[config.mk]
export PLATFORM = ihp-sg13g2
export DESIGN_NAME = spi_write
export DESIGN_NICKNAME = d
export VERILOG_FILES = /design/src/rtl/spi_write_pkg.sv /design/src/rtl/crc7_serial.sv /design/src/rtl/spi_write.sv
export SDC_FILE = /design/constraint.sdc
export NUM_CORES = 1
export LEC_CHECK = 0
export BUFFER_PORTS_ARGS = -buffer_cell sg13g2_buf_2
export CORE_AREA = 18 18 81 84
export CTS_BUF_LIST = sg13g2_buf_4
export DETAILED_ROUTE_END_ITERATION = 10
export DIE_AREA = 0 0 99 102
export PLACE_DENSITY = 0.69
export SETUP_SLACK_MARGIN = 0.02
export SLEW_MARGIN = 20
export SYNTH_ARGS = -nofsm -noshare
export SYNTH_HDL_FRONTEND = slang
export SYNTH_HIERARCHICAL = 1
export SYNTH_SLANG_ARGS = --single-unit
[constraint.sdc]
create_clock -name spiClock -period 1.4 [get_ports spiClock]
set_input_delay 0.28 -clock spiClock [delete_from_list [all_inputs] [get_ports spiClock]]
set_output_delay 0.28 -clock spiClock [all_outputs]
set_load 0.02 [all_outputs]
[src/rtl/spi_write_pkg.sv]
// Shared SD/SPI definitions: transmit FSM encoding, CRC7 constants and the serial CRC7 step.
package spi_write_pkg;

    typedef enum logic [2:0] {
        ST_IDLE  = 3'd0,
        ST_SHIFT = 3'd1,
        ST_CRC   = 3'd2,
        ST_STOP  = 3'd3,
        ST_DONE  = 3'd4
    } state_e;

    localparam logic [6:0] CRC7_POLY  = 7'h09;
    localparam logic       SD_END_BIT = 1'b1;
    localparam logic       MOSI_IDLE  = 1'b1;

    // One bit of x^7+x^3+1, MSB-first message order.
    function automatic logic [6:0] crc7_step(input logic [6:0] crc, input logic bit_in);
        logic fb;
        fb = bit_in ^ crc[6];
        return {crc[5:0], 1'b0} ^ (fb ? CRC7_POLY : 7'h00);
    endfunction

endpackage

[src/rtl/crc7_serial.sv]
// Serial CRC7 accumulator; clear together with enable restarts from zero and absorbs bitIn.
module crc7_serial
    import spi_write_pkg::*;
(
    input  logic       clock,
    input  logic       resetN,
    input  logic       clear,
    input  logic       enable,
    input  logic       bitIn,
    output logic [6:0] crc
);

    logic [6:0] crc_q;
    logic [6:0] crc_d;

    always_comb begin
        crc_d = crc_q;
        if (enable) begin
            crc_d = crc7_step(clear ? 7'h00 : crc_q, bitIn);
        end else if (clear) begin
            crc_d = 7'h00;
        end
    end

    always_ff @(posedge clock or negedge resetN) begin
        if (!resetN) begin
            crc_q <= 7'h00;
        end else begin
            crc_q <= crc_d;
        end
    end

    assign crc = crc_q;

endmodule

[src/rtl/spi_write.sv]
// SD-card SPI transmitter: shifts a parallel frame out MSB-first, optionally followed by CRC7 and end bit.
// Level start/finish handshake; bitOut idles high, busy covers the shifted bits.
module spi_write
    import spi_write_pkg::*;
#(
    parameter int outByteSize = 1,
    parameter int appendCrc   = 0
) (
    input  logic                     spiClock,
    input  logic                     resetN,
    input  logic                     start,
    input  logic [outByteSize*8-1:0] byteIn,
    output logic                     bitOut,
    output logic                     finish,
    output logic                     busy
);

    localparam int         W       = outByteSize * 8;
    localparam logic [5:0] CNT_PAY = 6'(W - 1);
    localparam logic [5:0] CNT_CRC = 6'd6;

    state_e         state_q, state_d;
    logic [W-1:0]   shift_q, shift_d;
    logic [5:0]     cnt_q, cnt_d;
    logic           bit_q, bit_d;
    logic           fin_q, fin_d;
    logic           busy_q, busy_d;
    logic           crc_clr, crc_en, crc_bit;
    logic [6:0]     crc_val;

    crc7_serial u_crc (
        .clock  (spiClock),
        .resetN (resetN),
        .clear  (crc_clr),
        .enable (crc_en),
        .bitIn  (crc_bit),
        .crc    (crc_val)
    );

    always_ff @(posedge spiClock or negedge resetN) begin
        if (!resetN) begin
            state_q <= ST_IDLE;
            shift_q <= '0;
            cnt_q   <= '0;
            bit_q   <= MOSI_IDLE;
            fin_q   <= 1'b0;
            busy_q  <= 1'b0;
        end else begin
            state_q <= state_d;
            shift_q <= shift_d;
            cnt_q   <= cnt_d;
            bit_q   <= bit_d;
            fin_q   <= fin_d;
            busy_q  <= busy_d;
        end
    end

    always_comb begin
        state_d = state_q;
        case (state_q)
            ST_IDLE:  if (start) state_d = ST_SHIFT;
            ST_SHIFT: if (cnt_q == 6'd0) state_d = (appendCrc != 0) ? ST_CRC : ST_DONE;
            ST_CRC:   if (cnt_q == 6'd0) state_d = ST_STOP;
            ST_STOP:  state_d = ST_DONE;
            ST_DONE:  if (!start) state_d = ST_IDLE;
            default:  state_d = ST_IDLE;
        endcase
    end

    // The CRC absorbs each payload bit on the same edge that drives it onto bitOut.
    always_comb begin
        shift_d = shift_q;
        cnt_d   = cnt_q;
        bit_d   = bit_q;
        fin_d   = fin_q;
        busy_d  = busy_q;
        crc_clr = 1'b0;
        crc_en  = 1'b0;
        crc_bit = 1'b0;
        case (state_q)
            ST_IDLE: begin
                bit_d = MOSI_IDLE;
                if (start) begin
                    shift_d = byteIn;
                    bit_d   = byteIn[W-1];
                    cnt_d   = CNT_PAY;
                    crc_clr = 1'b1;
                    crc_en  = 1'b1;
                    crc_bit = byteIn[W-1];
                    busy_d  = 1'b1;
                end
            end
            ST_SHIFT: begin
                if (cnt_q != 6'd0) begin
                    shift_d = shift_q << 1;
                    bit_d   = shift_q[W-2];
                    cnt_d   = cnt_q - 6'd1;
                    crc_en  = 1'b1;
                    crc_bit = shift_q[W-2];
                end else if (appendCrc != 0) begin
                    shift_d = {crc_val, {(W-7){1'b0}}};
                    bit_d   = crc_val[6];
                    cnt_d   = CNT_CRC;
                end else begin
                    bit_d  = MOSI_IDLE;
                    busy_d = 1'b0;
                    fin_d  = 1'b1;
                end
            end
            ST_CRC: begin
                if (cnt_q != 6'd0) begin
                    shift_d = shift_q << 1;
                    bit_d   = shift_q[W-2];
                    cnt_d   = cnt_q - 6'd1;
                end else begin
                    bit_d = SD_END_BIT;
                end
            end
            ST_STOP: begin
                bit_d  = MOSI_IDLE;
                busy_d = 1'b0;
                fin_d  = 1'b1;
            end
            ST_DONE: begin
                bit_d = MOSI_IDLE;
                if (!start) fin_d = 1'b0;
            end
            default: begin
                bit_d  = MOSI_IDLE;
                busy_d = 1'b0;
                fin_d  = 1'b0;
            end
        endcase
    end

    assign bitOut = bit_q;
    assign finish = fin_q;
    assign busy   = busy_q;

endmodule

# Yosys cells after proc, flatten, opt, wreduce, memory -nomap -nowiden
# Cells that the tools add are included.
# word_totals
ff_bits	19
inputBits	11
output_inout_bits	3
wordCells	50
# classes
n_addsub	1
eq_ne	10
n_mux	20
n_bitwise	2
n_reduce_logical	11
# op_table
cell	count
case mux 3 bit (5 select lines)	1
2-to-1 mux 7 bit	2
case mux 7 bit (2 select lines)	1
2-to-1 mux 3 bit	4
2-to-1 mux 6 bit	2
case mux 6 bit (2 select lines)	1
inequality test 2 bit, second input constant	5
AND reduction 3 bit	3
== test 3 x 2 -> 1 bit, second input constant	2
logical NOT 6 bit	1
2-to-1 mux 1 bit	6
nonzero test 6 bit	1
OR reduction 2 bit	3
subtractor 6 x 1 -> 6 bit, second input constant	1
case mux 1 bit (4 select lines)	1
AND reduction 4 bit	1
== test 3 x 1 -> 1 bit, second input constant	1
== test 3 bit, second input constant	1
logical NOT 3 bit	1
case mux 1 bit (3 select lines)	1
inequality test 2 x 1 -> 1 bit, second input constant	1
NOT 1 bit	2
case mux 1 bit (2 select lines)	1
nonzero test 2 bit	1

# Depth between registers and ports, before layout
# logic_depth
depth_word	4
mapped_depth	7
ltp_nobuf	5

# Worst setup path before layout
# No wires, ideal clock.
# synth_timing
path_kind	register to register
start	register cnt_q[0]
end	register shift_q[1]
setup_ns	0.118
arrival_ns	1.018
t_required_ns	1.282
slack_ns	0.263
stages_incl_launch_ff	7
path_buffers	1
period_less_slack_ns	1.137
path_cell_list	dfrbpq_1 > nor4_2 > nand3_1 > a22oi_1 > nor2_2 > buf_8 > mux2_1
# synth_via
elab_chain_len	3
# synth_lines
element	line_no	source
start, declared	spi_write.sv:24	logic [5:0] cnt_q, cnt_d;
start signal, assigned	spi_write.sv:51	cnt_q <= cnt_d;
nonzero test 6 bit	spi_write.sv:94, spi_write.sv:111	
inequality test 2 x 1 -> 1 bit (no source line)	--	
AND reduction 3 bit (no source line)	--	
end signal, assigned	spi_write.sv:50	shift_q <= shift_d;
end, declared	spi_write.sv:23	logic [W-1:0] shift_q, shift_d;
# Every way passes these cells.
# A chain may end at the register's enable or synchronous reset.

# Worst setup path in the final report
# layout_timing
start	register cnt_q[0]
end	register shift_q[5]
# The elaborated chain is that of the path after synthesis.

==> results.py <==
metrics = {
    "timing": {
        "hold_violations": 0,
        "finClkSkew_ns": 0.00234,
        "grt_setup_unrepaired": "false",
        "finalCritPeriodShare_pct": 87.5,
        "drv_fanout": 0,
        "setup_viol": 0,
        "slew_headroom_pct": 90.7,
        "drv_slew": 0,
        "fin_crit_ns": 1.23,
        "fin_tns_setup_ns": 0,
        "max_freq_mhz": 816,
        "tightest_slew_ns": 0.233,
    },
    "global_route": {
        "overflow": 0,
        "grt_max_degree": 9,
        "grt_pass1_wl_microns": 4540,
        "grt_use_total_pct": 4.31,
        "grt_antenna_before_repair": 0,
        "grt_pass1_vias": 745,
    },
    "finish": {
        "drive_above_1_share_pct": 17.2,
        "fill_cells": 229,
        "area_delta_synth_final_pct": 12.6,
        "final_util_pct": 49.1,
        "fin_nets": 134,
        "diodes": 0,
    },
    "synthesis": {
        "synth.largest_area_cell": "dfrbpq_1",
        "netlist.area_leader.share_pct": 53.2,
        "synth_cells": 97,
        "netlist_area_sq_um": 1750,
        "synthFlopType": "dfrbpq_1",
        "syn-num-nets": 108,
        "avgSynthCellArea_sq_um": 18.0,
        "synth.area.top_cells": "dfrbpq_1, mux2_1, o21ai_1, nand3_1, nor2_1",
        "synth.most_common_cell": "dfrbpq_1",
        "yosysSeqAreaShare_pct": 53.2,
        "synth_common_cells": "dfrbpq_1, mux2_1, o21ai_1",
        "yosysWarnings": 3,
        "synth-seq-cells": 19,
        "synth.distinct_cells": 23,
    },
    "placement": {
        "portBuffers": 13,
        "hpwl_microns": 2140,
        "gp_congestion": 0.452,
    },
    "power_and_ir_drop": {
        "p_leak_nw": 138,
        "cellPowerDensity_nw_per_um2": 1060,
        "switching_share_pct": 26.5,
        "power_frac_comb_pct": 32.0,
        "switching_power_mw": 0.551,
        "p_int_mw": 1.53,
        "ir_drop_mv": 6.03,
        "clock_power_share_pct": 12.3,
        "seqPwrFrac_pct": 55.7,
    },
    "route": {
        "via_per_inst": 5.82,
        "drtIter0Drc": 66,
        "metal2Wirelength_microns": 1670,
        "wl_per_cell_microns": 22.3,
        "drcViolationCount": 0,
        "wl_metal4_microns": 12,
        "drt-total-wl_microns": 2720,
        "vias": 710,
        "routed-wl-metal3_microns": 1040,
        "drt_pre_antenna_iters": 4,
        "ant_nets": 0,
    },
    "floorplanning": {
        "coreArea_sq_um": 4010,
        "die-area_sq_um": 10100,
        "die_y_microns": 102,
        "tap_cells": 0,
        "ioPinCount": 14,
        "fp-row-count": 17,
        "die_w_microns": 99,
        "initial_core_util_pct": 43.6,
    },
    "clocking": {
        "postCtsSetupRepairBufs": 0,
        "cts_resized": 0,
        "clk_pin_slew_ns": 0.04,
        "cts_sinks": 19,
        "clock_latency_ns": 0.19,
        "cts_root_buf": "buf_4",
        "cts_hold_buffers": 0,
        "cts_tree": "built",
        "numCtsBuffers": 5,
        "cts.path.max_buffers": 2,
        "htreeDepth": 2,
    },
    "worst_setup_path": {
        "crit_arrival_ns": 1.29,
        "crit_required_ns": 1.47,
        "critPathKind": "reg2reg",
        "critPathMaxFanout": 8,
        "cp-end-kind": "flip-flop",
        "startpoint_type": "flip-flop",
    },
    "outcome": {
        "outcome": "complete, no violations",
    },
    "hold_path": {
        "hold_path.class": "in2reg",
    },
    "flow_run": {
        "cap_violations": 0,
    },
}
[power by group through the flow]
stage | Combinational, mW | Clock (mW) | Sequential [mW]
2_1_floorplan | 0.550 | 0 | 1.14
5_1_grt | 0.748 | 0.286 | 1.18
3_3_place_gp | 0.652 | 0 | 1.16
3_5_place_dp | 0.672 | 0 | 1.17
6_report | 0.664 | 0.256 | 1.16
4_1_cts | 0.670 | 0.261 | 1.16
[path summary, 6_finish.rpt]
kind | start | endpoint | slack [ns] | cells after the start
worst max-delay path | cnt_q[0] | shift_q[5] | 0.17 | 6
worst min-delay path | byteIn[0] | shift_q[0] | 0.26 | 3
worst max register to register | cnt_q[0] | shift_q[5] | 0.17 | 6
worst min register to register | cnt_q[5] | cnt_q[5] | 0.28 | 1
max in group asynchronous | resetN | state_q[0] | 0.80 | 2
min in group asynchronous | resetN | cnt_q[3] | 0.30 | 1
[worst max-delay path: stages (launching register included)]
cell	delay, ns
dfrbpq_1	0.22
nor4_2	0.19
nand2_1	0.14
a22oi_1	0.14
nor2_2	0.07
buf_1	0.17
mux2_1	0.17
[flip-flops by register name, indices dropped and copies added (netlist names)]
signal / cells
state_q: 3
cnt_q: 6
busy: 1
bitOut: 1
shift_q: 7
finish: 1
[metal layers]
metal   vias to the layer above  share of wire (%)  global-route usage, %
Metal1                      400                  -                      -
Metal2                      306                 61                   11.7
Metal3                        4                 38                   6.13
Metal4                        0               0.44                      0
Metal5                        -                  0                      0
[cells in the final DEF (no fill, tap or decap), types with 2 or more instances in the layout]
cell and n:
inv_1 8, mux2_1 12, nor2b_1 3, buf_1 10, a21oi_1 5, buf_4 5
o21ai_1 11, nor3_1 2, dfrbpq_1 19, nand2b_1 2, a22oi_1 3, nor2_1 8
and2_1 3, nand2_1 4, buf_2 13, nand3_1 7
[cell type report]
cell class              instances  area [sq um]  share of cell area, %
multi-input cells              67           731                   37.1
clock inverters                 1          5.44                  0.276
clock buffers                   5          72.6                   3.69
flip-flops and latches         19           931                   47.3
repair buffers                 23           191                   9.68
inverters                       7          38.1                   1.94
[metrics by stage]
stage	total power, mW	setup WS [ns]	hold slack, ns	cell area (sq um)	instances
2_1_floorplan	1.69	0.263	0.257	1750	97
3_3_place_gp	1.81	0.215	0.271	1890	116
3_5_place_dp	1.84	0.184	0.269	1890	116
4_1_cts	2.09	0.164	0.265	1970	122
5_1_grt	2.21	0.0359	0.257	1970	122
6_report	2.08	0.174	0.264	1970	122
[cell families (layout without fill, tap and decap cells)]
logic type / Yosys count / count (layout) / synth area share, %
simple gates: 35 / 35 / 18.4
compound gates: 19 / 19 / 10.2
flops: 19 / 19 / 53.2
mux: 12 / 12 / 12.4
buf+inv: 11 / 36 / 4.98
xor+xnor: 1 / 1 / 0.830
Power figures use the tool's default switching activity.
